$ cat src/rtl/alu_pkg.sv
// Shared types and constants for the ALU result log: occupancy FSM states and flag bit positions.
package alu_pkg;

  typedef enum logic [1:0] {
    S_EMPTY = 2'd0,
    S_PART  = 2'd1,
    S_FULL  = 2'd2
  } occ_state_e;

  localparam int unsigned FLAG_W   = 4;
  localparam int unsigned FLAG_V   = 3;
  localparam int unsigned FLAG_C   = 2;
  localparam int unsigned FLAG_NEG = 1;
  localparam int unsigned FLAG_Z   = 0;

endpackage

$ cat src/rtl/edge_rise.sv
// One-register rising-edge detector; rise_c is high in the cycle d goes 0->1.
module edge_rise (
  input  logic clk,
  input  logic rst_n,
  input  logic d,
  output logic rise_c
);

  logic d_q;

  always_ff @(posedge clk or negedge rst_n) begin
    if (!rst_n) d_q <= 1'b0;
    else        d_q <= d;
  end

  assign rise_c = d & ~d_q;

endmodule

$ cat src/rtl/alu_result_log.sv
// Circular log of recent ALU results with a scrollable view; STEP walks toward older entries.
// Build option: define ALU_LOG_FLAGS_EN to store and show the {V,C,Neg,Z} flags per entry.
module alu_result_log
  import alu_pkg::*;
#(
  parameter int unsigned N     = 8,
  parameter int unsigned DEPTH = 4
) (
  input  logic                     CLK50M,
  input  logic                     RSTb,
  input  logic                     WR,
  input  logic [N-1:0]             DIN,
  input  logic [3:0]               FLAGS_IN,
  input  logic                     STEP,
  input  logic                     CLR,
  output logic [N-1:0]             DOUT,
  output logic [3:0]               FLAGS_OUT,
  output logic [$clog2(DEPTH)-1:0] IDX,
  output logic [$clog2(DEPTH):0]   COUNT,
  output logic                     EMPTY,
  output logic                     FULL
);

  localparam int unsigned AW = $clog2(DEPTH);
  localparam int unsigned CW = AW + 1;
`ifdef ALU_LOG_FLAGS_EN
  localparam int unsigned EW = N + FLAG_W;
`else
  localparam int unsigned EW = N;
`endif

  occ_state_e    state, state_d;
  logic [AW-1:0] wr_ptr, wr_ptr_d;
  logic [CW-1:0] count_q, count_d;
  logic [AW-1:0] idx_q, idx_d;
  logic          wr_en;
  logic          step_rise;
  logic [EW-1:0] mem [DEPTH];
  logic [EW-1:0] entry;
  logic [AW-1:0] rd_addr;
  logic [EW-1:0] rd_data;

  edge_rise u_step_edge (
    .clk    (CLK50M),
    .rst_n  (RSTb),
    .d      (STEP),
    .rise_c (step_rise)
  );

  always_ff @(posedge CLK50M or negedge RSTb) begin
    if (!RSTb) begin
      state   <= S_EMPTY;
      wr_ptr  <= '0;
      count_q <= '0;
      idx_q   <= '0;
    end else begin
      state   <= state_d;
      wr_ptr  <= wr_ptr_d;
      count_q <= count_d;
      idx_q   <= idx_d;
    end
  end

  // Clear beats write, write beats a scroll edge.
  always_comb begin
    state_d  = state;
    wr_ptr_d = wr_ptr;
    count_d  = count_q;
    idx_d    = idx_q;
    wr_en    = 1'b0;
    if (CLR) begin
      state_d  = S_EMPTY;
      wr_ptr_d = '0;
      count_d  = '0;
      idx_d    = '0;
    end else if (WR) begin
      wr_en    = 1'b1;
      wr_ptr_d = wr_ptr + AW'(1);
      idx_d    = '0;
      case (state)
        S_EMPTY: begin
          state_d = S_PART;
          count_d = CW'(1);
        end
        S_PART: begin
          count_d = count_q + CW'(1);
          if (count_q == CW'(DEPTH - 1)) state_d = S_FULL;
        end
        default: count_d = CW'(DEPTH);
      endcase
    end else if (step_rise) begin
      if (count_q <= CW'(1))                         idx_d = '0;
      else if ({1'b0, idx_q} == count_q - CW'(1))    idx_d = '0;
      else                                           idx_d = idx_q + AW'(1);
    end
  end

`ifdef ALU_LOG_FLAGS_EN
  assign entry = {DIN, FLAGS_IN};
`else
  assign entry = DIN;
  logic unused_flags_in;
  assign unused_flags_in = ^FLAGS_IN;
`endif

  // Storage needs no reset: an empty log masks whatever the array holds.
  always_ff @(posedge CLK50M) begin
    if (wr_en) mem[wr_ptr] <= entry;
  end

  assign rd_addr = wr_ptr - AW'(1) - idx_q;
  assign rd_data = mem[rd_addr];

  assign EMPTY = (state == S_EMPTY);
  assign FULL  = (state == S_FULL);
  assign COUNT = count_q;
  assign IDX   = idx_q;
  assign DOUT  = EMPTY ? '0 : rd_data[EW-1 -: N];
`ifdef ALU_LOG_FLAGS_EN
  assign FLAGS_OUT = EMPTY ? 4'b0000 : rd_data[FLAG_W-1:0];
`else
  assign FLAGS_OUT = 4'b0000;
`endif

endmodule

$ cat config.mk
export PLATFORM = asap7
export DESIGN_NAME = alu_result_log
export DESIGN_NICKNAME = d
export VERILOG_FILES = /design/src/rtl/alu_pkg.sv /design/src/rtl/edge_rise.sv /design/src/rtl/alu_result_log.sv
export SDC_FILE = /design/constraint.sdc
export NUM_CORES = 1
export LEC_CHECK = 0
export BUFFER_PORTS_ARGS = -buffer_cell BUFx2_ASAP7_75t_R
export CAP_MARGIN = 25
export CORE_MARGIN = 0.5
export CORE_UTILIZATION = 35
export CORNER = BC
export CTS_BUF_LIST = BUFx16f_ASAP7_75t_R
export CTS_CLUSTER_DIAMETER = 30
export DETAILED_ROUTE_END_ITERATION = 8
export GPL_TIMING_DRIVEN = 0
export PLACE_DENSITY_LB_ADDON = 0.2
export SYNTH_ARGS = -nofsm -noshare
export SYNTH_HDL_FRONTEND = slang
export SYNTH_HIERARCHICAL = 1
export SYNTH_MINIMUM_KEEP_SIZE = 0
export SYNTH_SLANG_ARGS = --single-unit
$ cat constraint.sdc
# times in ps, capacitances in fF
create_clock -name CLK50M -period 220 [get_ports CLK50M]
set_clock_uncertainty 15 [all_clocks]
set_input_delay 44 -clock CLK50M [delete_from_list [all_inputs] [get_ports CLK50M]]
set_output_delay 44 -clock CLK50M [all_outputs]
set_load 5 [all_outputs]
; ---- Word level (Yosys, flattened, before mapping)
; Memory sizes are Yosys's and may differ from the RTL's.
; Cells that the tools add are included.
[totals]
mem_bits_rw = 32
memories = 1
regBits = 10
in_bits = 17
[mem_list]
columns = name, depth, width, rd, rd_clocked_by_memory_dff, wr, line_no
row1 = mem, 4, 8, 1, 0, 1, alu_result_log.sv:38  ; logic [EW-1:0] mem [DEPTH];
[classes]
n_addsub = 6
eq_ne = 5
n_reduce_logical = 5
bitwise = 2
n_mux = 19
magnitude_cmp = 1
[ops]
columns = op, n
row1 = $mux W2, 10
row2 = $mux W8, 1
row3 = $mux W3, 2
row4 = $pmux W3 S2, 1
row5 = $reduce_bool A3 Y1, 2
row6 = $add A2 B1 Y2 const B, 2
row7 = $mux W1, 4
row8 = $pmux W2 S2, 1
row9 = $add A3 B1 Y3 const B, 1
row10 = $eq A2 B3 Y1, 1
row11 = $eq A3 B2 Y1 const B, 1
row12 = $le A3 B1 Y1 const B, 1
row13 = $ne A3 B3 Y1 const B, 1
row14 = $reduce_and A3 Y1, 1
row15 = $sub A3 B1 Y3 const B, 1
row16 = $eq A2 B1 Y1 const B, 1
row17 = $eq A2 B2 Y1 const B, 1
row18 = $logic_not A2 Y1, 1
row19 = $reduce_bool A2 Y1, 1
row20 = $sub A2 B1 Y2 const B, 1
row21 = $sub A2 B2 Y2, 1
row22 = $and A1 B1 Y1, 1
row23 = $not A1 Y1, 1

; ---- Depth between registers and ports, before layout
; Gate-level depths: netlist of run 1.
[depth]
depth_word = 7
mapped_depth = 7
mapped_depth_nobuf = 4

; ---- Hierarchy
; The synthesis of run 1 kept the hierarchy.
[modules_own_cells]
columns = mod, n_inst, area_per_inst_um2, seq_area_each_um2, cells_per_inst
row1 = alu_result_log, 1, 34.088, 12.743, 251
row2 = edge_rise, 1, 0.569, 0.379, 3

; ---- Worst setup path before layout of run 1
; No wires, ideal clock.
[synth_path]
path_type = register to output
from = register wr_ptr[1]
to = output port DOUT[0]
t_arrival_ps = 161.4
path_stages_with_launch = 5
path_slack_ps = -0.4
required_ps = 161.0
cell_sequence = DFFASRHQNx1 > XNOR2x2 > NOR3x2 > NOR2x2 > AOI211x1
[synth_via]
elab_chain_cells = 4
[synth_rtl]
columns = item, line_no
row1 = "start, declared", alu_result_log.sv:33  ; logic [AW-1:0] wr_ptr, wr_ptr_d;
row2 = "start signal, assigned", alu_result_log.sv:58  ; wr_ptr <= wr_ptr_d;
row3 = $sub A2 B1 Y2, alu_result_log.sv:111  ; assign rd_addr = wr_ptr - AW'(1) - idx_q;
row4 = $sub A2 B2 Y2, alu_result_log.sv:111
row5 = $mem_v2 Z4 W8, n/a
row6 = $mux W8, alu_result_log.sv:118  ; assign DOUT = EMPTY ? '0 : rd_data[EW-1 -: N];
row7 = "end, declared", alu_result_log.sv:16  ; output logic [N-1:0] DOUT,
; No other way between the ends.

; ---- Final worst setup path of run 1
[layout_path]
from = register idx_q[0] (netlist: IDX[0])
to = output port DOUT[2]
[layout_via]
elab_chain_cells = 3
[layout_rtl]
columns = item, line_no
row1 = "start, declared", alu_result_log.sv:35  ; logic [AW-1:0] idx_q, idx_d;
row2 = "start signal, assigned", alu_result_log.sv:60  ; idx_q <= idx_d;
row3 = $sub A2 B2 Y2, alu_result_log.sv:111
row4 = $mem_v2 Z4 W8, n/a
row5 = $mux W8, alu_result_log.sv:118
; No other way between the ends.

==> impl_metrics.ini, run 1 <==
[outcome]
status = finished with violations
violations = setup timing

[setup_path]
path_class = reg -> out
worst-path-max-fanout = 6
worst_setup_path_end_kind = primary output
crit_buf_inv = 4
worst-r2r-cell-count = 7
r2r_slack_ps = 31
crit_top_cell = BUFx6f
r2r_start = wr_ptr[0]$_DFFE_PN0P_
crit_required_ps = 161
crit_path_cell_trace = INVx2, BUFx6f, NOR3x2, BUFx6f, AO21x1, AOI211x1, BUFx3
r2r-end = mem[2][7]$_DFFE_PP_
critical-path-slowest-cell = DFFASRHQNx1
crit_path_max_incr_delay_ps = 55
critPathLaunchType = register
path_delay_family = buffers and inverters
critPathArrivalTime_ps = 202

[sta]
tightest_slew_ps = 46.5
setup_tns_ps = -316
slew_headroom_pct = 85.5
max_freq_mhz = 3830
setup_viol = 8
period_share_pct = 119
layout_min_cycle_time_ps = 261
setup_slack_ps = -41.1
hold_viol = 0
slew_viol_final = 0
rsz0062_at_grt = true
whs_ps = 4.36

[detailed_routing]
wl_per_cell_um = 1.84
drc = 0
vias = 2422
drt-initial-drc-count = 38
routed_wl_um = 705
ant_nets = 0
vias_per_cell = 6.32
dr.pass1.iters = 4

[layout]
layout_commonest_cell = AO21x1
antenna_cells = 0
multi_input_area_um2 = 18.0
nFillCells = 506
final_area_um2 = 42.5
most-common-layout-cells = AO21x1, DFFHQNx1, OA21x2
synthToLayoutAreaGrowth_pct = 22.5
ff_latch_area_um2 = 13.1
drive_above_1_share_pct = 46.0
fin_nets = 328

[power_and_ir_drop]
peakVddDrop_mv = 7.70
p_leak_nw = 28.1
power_density_nw_per_um2 = 24800

[yosys]
synth_seq_area_share_pct = 37.9
avgSynthCellArea_um2 = 0.136
ys_types = 33
synthesis.area_um2 = 34.7
synth_seq_cells = 42
synthesis.instances = 254
synth_warnings = 33

[placed_design]
gp_congestion = 0.540
dp_hpwl_um = 458
place_ws_ps = -29.1
placedInstanceArea_um2 = 39.1
portBuffers = 25

[floorplanning]
dieHeight_um = 11.0
rows = 36
design.core.area_um2 = 96.1
die_area_um2 = 120
io_pins = 36
start_util_pct = 36.1
die_w_um = 11.0

[clocking]
clk_latency_ps = 31
cts.htree.levels = 2
cts_tree = done
cts_buffers = 5
clockRootBuffer = BUFx16f
cts.sinks = 42
clockBufferDepth = 2
clk_pin_slew_ps = 9

[global_routing]
grt_max_degree = 12
grt_pass1_wl_um = 1140
grt_usage_pct = 7.50
grt_remaining_overflow = 0
grt_pass1_vias = 2264

[hold_path]
holdPathStages = 2
hold_class = in -> reg
min_from = CLR
min_to = COUNT[2]$_DFFE_PN0P_

[job]
drv_cap = 0
==> per-layer routing <==
metal,vias to the layer above,global-route usage (%),routed length [um]
M1,959,-,-
M2,1343,18.1,313
M4,23,1.87,39
M3,97,14.7,336
M6,0,0,0
M7,-,0,0
M5,0,1.76,15
==> report_power, final <==
| group | switching [mW] | total [mW] | internal (mW) | leakage, nW |
|---|---|---|---|---|
| registers | 0.0536 | 0.428 | 0.374 | 5.67 |
| clock network | 0.113 | 0.322 | 0.209 | 1.66 |
| logic | 0.123 | 0.303 | 0.180 | 20.7 |
==> Yosys cell counts <==
master,number,area [um^2]
AND3x1,3,0.262
AND2x2,22,1.92
OR4x2,1,0.117
INVx1,7,0.306
INVx4,2,0.175
OA21x2,28,2.86
BUFx2,8,0.583
XOR2x2,1,0.160
INVx2,1,0.0583
INVx5,1,0.102
NOR2x1,14,1.22
OR4x1,3,0.306
NAND2x1,26,2.27
TIEHIx1,2,0.0875
TIELOx1,1,0.0437
OR2x4,1,0.117
OA211x2,12,1.40
DFFASRHQNx1,10,3.79
BUFx6f,7,1.02
AO32x1,1,0.117
BUFx3,2,0.175
OR3x1,1,0.0875
AOI21x1,1,0.117
AOI211x1,9,1.57
XNOR2x2,4,0.642
OAI21x1,1,0.117
BUFx12f,4,1.05
AO21x1,45,3.94
AND2x4,1,0.146
NOR2x2,1,0.146
AND4x2,1,0.117
NOR3x2,1,0.292
DFFHQNx1,32,9.33
==> stage by stage <==
stage	utilization, %	cells	power, mW
6_report	44.2	383	1.05
5_1_grt	44.2	383	1.08
4_1_cts	43.7	380	1.06
3_3_place_gp	40.7	362	0.725
2_1_floorplan	-	265	0.689
3_5_place_dp	40.7	362	0.725
==> worst register-to-register path: cells and delay by family, from the launching register on <==
family / cells / stage delay (ps)
AO/OA/AOI/OAI: 1 / 16
buffers and inverters: 4 / 69
flip-flops: 1 / 41
AND/OR/NAND/NOR: 2 / 38
==> timing repair <==
action,4_1_cts,5_1_grt
hold endpoints to repair,11,0
resized for setup,13,4
hold buffers,2,0
endpoints found under the setup margin,8,8
setup buffers,9,2
cloned,0,1
pin swaps,4,7
==> area by class of cell <==
class                           instances  share of cell area [%]
Buffer                                 21                    7.07
Clock buffer                            5                    3.78
Clock inverter                          2                   0.206
Inverter                               11                    1.54
Multi-Input combinational cell        177                    42.4
Sequential cell                        42                    30.9
Tap cell                               72                    4.94
Tie cell                               14                    1.44
Timing Repair Buffer                   39                    7.76
==> how the worst max path moves through the flow <==
| stage | start | to | slack [ps] | cells past startpoint |
|---|---|---|---|---|
| finish | IDX[0]$_DFFE_PN0P_ | DOUT[2] | -41 | 7 |
| global route | IDX[0]$_DFFE_PN0P_ | DOUT[1] | -47 | 6 |
| CTS | IDX[0]$_DFFE_PN0P_ | DOUT[2] | -40 | 7 |
| detailed placement | wr_ptr[1]$_DFFE_PN0P_ | DOUT[2] | -29 | 5 |
| global placement | wr_ptr[1]$_DFFE_PN0P_ | DOUT[2] | -29 | 5 |
| floorplan | wr_ptr[1]$_DFFE_PN0P_ | DOUT[1] | 0.08 | 4 |
==> cell families (layout without fill, tap and decap cells) <==
| family | count (synthesis) | in the layout | share of synthesized area (%) |
|---|---|---|---|
| xor+xnor | 5 | 5 | 2.31 |
| compound gates | 97 | 97 | 29.2 |
| flops | 42 | 42 | 37.9 |
| other cells | 3 | 14 | 0.379 |
| simple gates | 75 | 75 | 20.2 |
| buf+inv | 32 | 78 | 10.0 |
==> state kept, by name, summed over array words and instances (netlist names) <==
register,flops
wr_ptr,2
state,2
mem,32
u_step_edge/d_q,1
IDX,2
COUNT,3
Note: power is estimated with default switching activity, not from simulation.
==> run 2, diff against run 1 <==
CORE_MARGIN = 1   (was 0.5)
CORE_UTILIZATION = 52   (was 35)
clock period = 248 ps   (was 220 ps; I/O delays follow)
==> impl_metrics.ini, run 2 (same netlist as run 1, synthesis figures left out) <==
[layout]
nFillCells = 349
antenna_cells = 0
drive_above_1_share_pct = 46.0
most-common-layout-cells = AO21x1, DFFHQNx1, OA21x2
layout_commonest_cell = AO21x1
utilization_pct = 66.2
final_area_um2 = 42.0
fin_nets = 327
top_register = mem
synthToLayoutAreaGrowth_pct = 21.2
largest_reg_flops = 32

[outcome]
status = finished with violations
violations = setup timing

[power_and_ir_drop]
p_total_uw = 939
peakVddDrop_mv = 6.23
combPwrFrac_pct = 28.7
p_leak_nw = 27.9
power_frac_clock_pct = 30.9
swShare_pct = 27.6
power_density_nw_per_um2 = 22400
cell_internal_pwr_uw = 680
p_seq_share_pct = 40.4
switchingPower_uw = 259

[detailed_routing]
ant_nets = 0
wl_m2_um = 253
drt-initial-drc-count = 31
dr.pass1.iters = 2
vias = 2454
vias_per_cell = 6.65
m3WireLength_um = 331
wl_per_cell_um = 1.80
routed_wl_um = 664
drc = 0
wl_m4_um = 58

[setup_path]
path_class = reg -> out
crit_path_max_incr_delay_ps = 51
crit_buf_inv = 2
crit_required_ps = 183
critical-path-slowest-cell = DFFASRHQNx1
critPathArrivalTime_ps = 201
worst_setup_path_end_kind = primary output
worst-path-max-fanout = 5
critPathLaunchType = register
crit_path_cell_trace = XNOR2x2, NOR3x2, BUFx6f, AO21x1, AOI211x1, BUFx3
path_delay_family = flip-flops

[sta]
tightest_slew_ps = 47.4
slew_headroom_pct = 85.2
period_share_pct = 107
setup_tns_ps = -133
max_freq_mhz = 3760
setup_viol = 8
slew_viol_final = 0
hold_viol = 0
rsz0062_at_grt = true
layout_min_cycle_time_ps = 266
setup_slack_ps = -17.6

[floorplanning]
dieHeight_um = 10.2
design.core.area_um2 = 63.4
start_util_pct = 54.6
rows = 29
io_pins = 36
die_w_um = 10.2
die_area_um2 = 103

[clocking]
cts.htree.levels = 2
clk_latency_ps = 32
clockBufferDepth = 2
clockRootBuffer = BUFx16f
cts_buffers = 5
clk_pin_slew_ps = 9
hold_buffers = 0
cts.sinks = 42
cts_tree = done

[placed_design]
gp_congestion = 0.568
dp_hpwl_um = 455
portBuffers = 25
placedInstanceArea_um2 = 38.7
place_ws_ps = -2.96

[hold_path]
hold_class = in -> async

[global_routing]
grt_remaining_overflow = 0
grt_pass1_wl_um = 1070
grt_max_degree = 13
grt_usage_pct = 8.44
grt_pass1_vias = 2292

[job]
drv_cap = 0
run 2: cell count changes in the layout (fill, tap and decap cells not counted), sizes merged:
cell and delta:
BUF -1, INV +1
run 2: final timing paths:
check | depth (start not counted) | end | start | slack [ps]
worst min register to register | 2 | mem[1][7]$_DFFE_PP_ | mem[1][7]$_DFFE_PP_ | 30
worst max-delay path | 6 | DOUT[0] | IDX[1]$_DFFE_PN0P_ | -18
worst max register to register | 8 | mem[2][7]$_DFFE_PP_ | wr_ptr[0]$_DFFE_PN0P_ | 50
min in group CLK50M | 1 | u_step_edge/d_q$_DFF_PN0_ | STEP | 4
worst min-delay path | 1 | wr_ptr[0]$_DFFE_PN0P_ | RSTb | 3
max in group asynchronous | 1 | state[0]$_DFFE_PN0P_ | RSTb | 204
run 2: cell type report:
cell class / instances / area (um^2) / share of cell area (%)
flip-flops and latches: 42 / 13.1 / 31.2
clock inverters: 3 / 0.160 / 0.382
repair buffers: 38 / 3.25 / 7.74
plain buffers: 21 / 2.97 / 7.08
clock buffers: 5 / 1.60 / 3.82
multi-input cells: 177 / 17.9 / 42.7
tie cells: 14 / 0.612 / 1.46
inverters: 11 / 0.656 / 1.56
well taps: 58 / 1.69 / 4.03
run 2: repair_timing:
item,CTS,global route
gates resized for setup,14,0
setup endpoints to repair,8,8
pin swaps,11,0
gates cloned,0,0
setup buffers,13,0
run 2: routing by layer:
metal / share of wire (%) / GRT usage [%]
M2: 38 / 18.9
M3: 50 / 17.2
M4: 8.7 / 2.54
M5: 3.2 / 2.39
M6: 0 / 0
M7: 0 / 0
run 2: power by group through the flow:
stage | Combinational, mW | Clock (mW) | Sequential [mW]
3_5_place_dp | 0.258 | 0 | 0.385
6_report | 0.270 | 0.290 | 0.380
5_1_grt | 0.280 | 0.299 | 0.384
2_1_floorplan | 0.230 | 0 | 0.381
3_3_place_gp | 0.256 | 0 | 0.385
4_1_cts | 0.270 | 0.292 | 0.380
run 2: per-stage QoR:
step | instances | hold WS (ps)
detailed placement | 348 | 29.7
global placement | 348 | 29.8
floorplan | 265 | 17.7
CTS | 369 | 3.03
finish | 369 | 2.69
global route | 369 | 3.28
run 2: worst reg2reg max path, stage delays in order, from the launching register on:
cell	delay, ps
DFFASRHQNx1	43
BUFx6f	16
BUFx3	17
INVx4	11
OR4x1	27
BUFx6f	18
BUFx12f	17
NAND2x1	8
OA21x2	16
==> run 3, diff against run 2 <==
CORE_MARGIN = default   (was 1)
REMOVE_ABC_BUFFERS = 1   (was default)
==> impl_metrics.ini, run 3 (same netlist as run 1, synthesis figures left out) <==
[outcome]
status = finished with violations
violations = setup timing

[detailed_routing]
routed_wl_um = 608
vias = 2344
ant_nets = 0
dr.pass1.iters = 3
vias_per_cell = 6.72
drc = 0
wl_per_cell_um = 1.74
drt-initial-drc-count = 35

[power_and_ir_drop]
power_density_nw_per_um2 = 23500
p_leak_nw = 23.5
p_total_uw = 922
peakVddDrop_mv = 7.07

[floorplanning]
die_area_um2 = 103
design.core.area_um2 = 63.4
start_util_pct = 54.6
io_pins = 36
dieHeight_um = 10.2
rows = 29
die_w_um = 10.2

[layout]
ff_latch_area_um2 = 13.1
antenna_cells = 0
most-common-layout-cells = AO21x1, DFFHQNx1, OA21x2
final_area_um2 = 39.2
top_register = mem
fin_nets = 307
layout_commonest_cell = AO21x1
multi_input_area_um2 = 17.9
largest_reg_flops = 32
nFillCells = 354
synthToLayoutAreaGrowth_pct = 13.0
drive_above_1_share_pct = 41.9

[sta]
slew_viol_final = 0
max_freq_mhz = 3850
rsz0062_at_grt = true
whs_ps = 3.77
period_share_pct = 105
hold_viol = 0
tightest_slew_ps = 111
layout_min_cycle_time_ps = 260
setup_viol = 8
slew_headroom_pct = 65.2
setup_slack_ps = -11.6

[clocking]
clk_latency_ps = 31
cts_buffers = 5
cts.sinks = 42
clockBufferDepth = 2
clk_pin_slew_ps = 8
clockRootBuffer = BUFx16f
hold_buffers = 0
cts.htree.levels = 2
cts_tree = done

[global_routing]
grt_remaining_overflow = 0
m2_usage_pct = 17.6
grt_max_degree = 22
grt_usage_pct = 7.71
gr-max-usage-layer = M2
grt_use_m4_pct = 2.70
grt_pass1_wl_um = 1000
grt_pass1_vias = 2135
use_m3_pct = 15.4

[placed_design]
placedInstanceArea_um2 = 36.0
dp_hpwl_um = 382
gp_congestion = 0.530
portBuffers = 27

[setup_path]
crit_required_ps = 183
critPathLaunchType = register
path_class = reg -> out
worst_setup_path_end_kind = primary output
critPathArrivalTime_ps = 195
worst-r2r-cell-count = 5
worst-path-max-fanout = 8

[hold_path]
hold_class = in -> async

[job]
drv_cap = 0
-- run 3: cell types whose count changed in the layout (fill, tap and decap cells not counted), sizes merged --
| cell | previous run | this run |
|---|---|---|
| BUF | 64 | 44 |
-- run 3: power by group --
group	switching [mW]	internal [mW]
Combinational	0.105	0.149
Sequential	0.0490	0.332
Clock	0.101	0.186
Total	0.254	0.667
-- run 3: area by class of cell --
type                    count  area share [%]
multi-input cells         177            45.8
tie cells                  14            1.56
repair buffers             39            8.60
clock inverters             3           0.335
flip-flops and latches     42            33.5
inverters                  11            1.82
clock buffers               5            4.09
well taps                  58            4.32
-- run 3: timing repair --
| item | CTS | global route |
|---|---|---|
| hold endpoints to repair | 0 | 0 |
| endpoints found under the setup margin | 9 | 8 |
| pin swaps | 16 | 6 |
| setup buffers | 12 | 0 |
| gates resized for setup | 14 | 1 |
| gates cloned | 0 | 0 |
-- run 3: critical path, cell delays in order (launching register included) --
cell and delay, ps:
DFFASRHQNx1 42, BUFx3 19, BUFx6f 15, XNOR2x2 30
AO21x1 19, AOI211x1 14, BUFx3 21
-- run 3: final timing paths --
| kind | startpoint | to | slack (ps) |
|---|---|---|---|
| max reg2reg | wr_ptr[0]$_DFFE_PN0P_ | mem[2][1]$_DFFE_PP_ | 22 |
| max | IDX[0]$_DFFE_PN0P_ | DOUT[0] | -12 |
| min in group CLK50M | STEP | u_step_edge/d_q$_DFF_PN0_ | 4 |
| min | RSTb | state[1]$_DFFE_PN0P_ | 4 |
| min reg2reg | mem[1][2]$_DFFE_PP_ | mem[1][2]$_DFFE_PP_ | 30 |
| max in group asynchronous | RSTb | wr_ptr[1]$_DFFE_PN0P_ | 203 |
-- run 3: routing by layer --
layer | wire length, um | part of all wire [%]
M2 | 247 | 41
M3 | 287 | 47
M4 | 57 | 9.4
M5 | 16 | 2.6
M6 | 0 | 0
M7 | 0 | 0
-- run 3: through the flow --
stage | setup slack [ps] | setup TNS, ps | utilization [%] | cells
floorplan | -49.0 | -392 | - | 244
global placement | -78.3 | -642 | 56.7 | 329
detailed placement | -77.1 | -625 | 56.7 | 329
CTS | -10.4 | -74.6 | 61.7 | 349
global route | -16.9 | -124 | 61.8 | 349
finish | -11.6 | -81.7 | 61.8 | 349
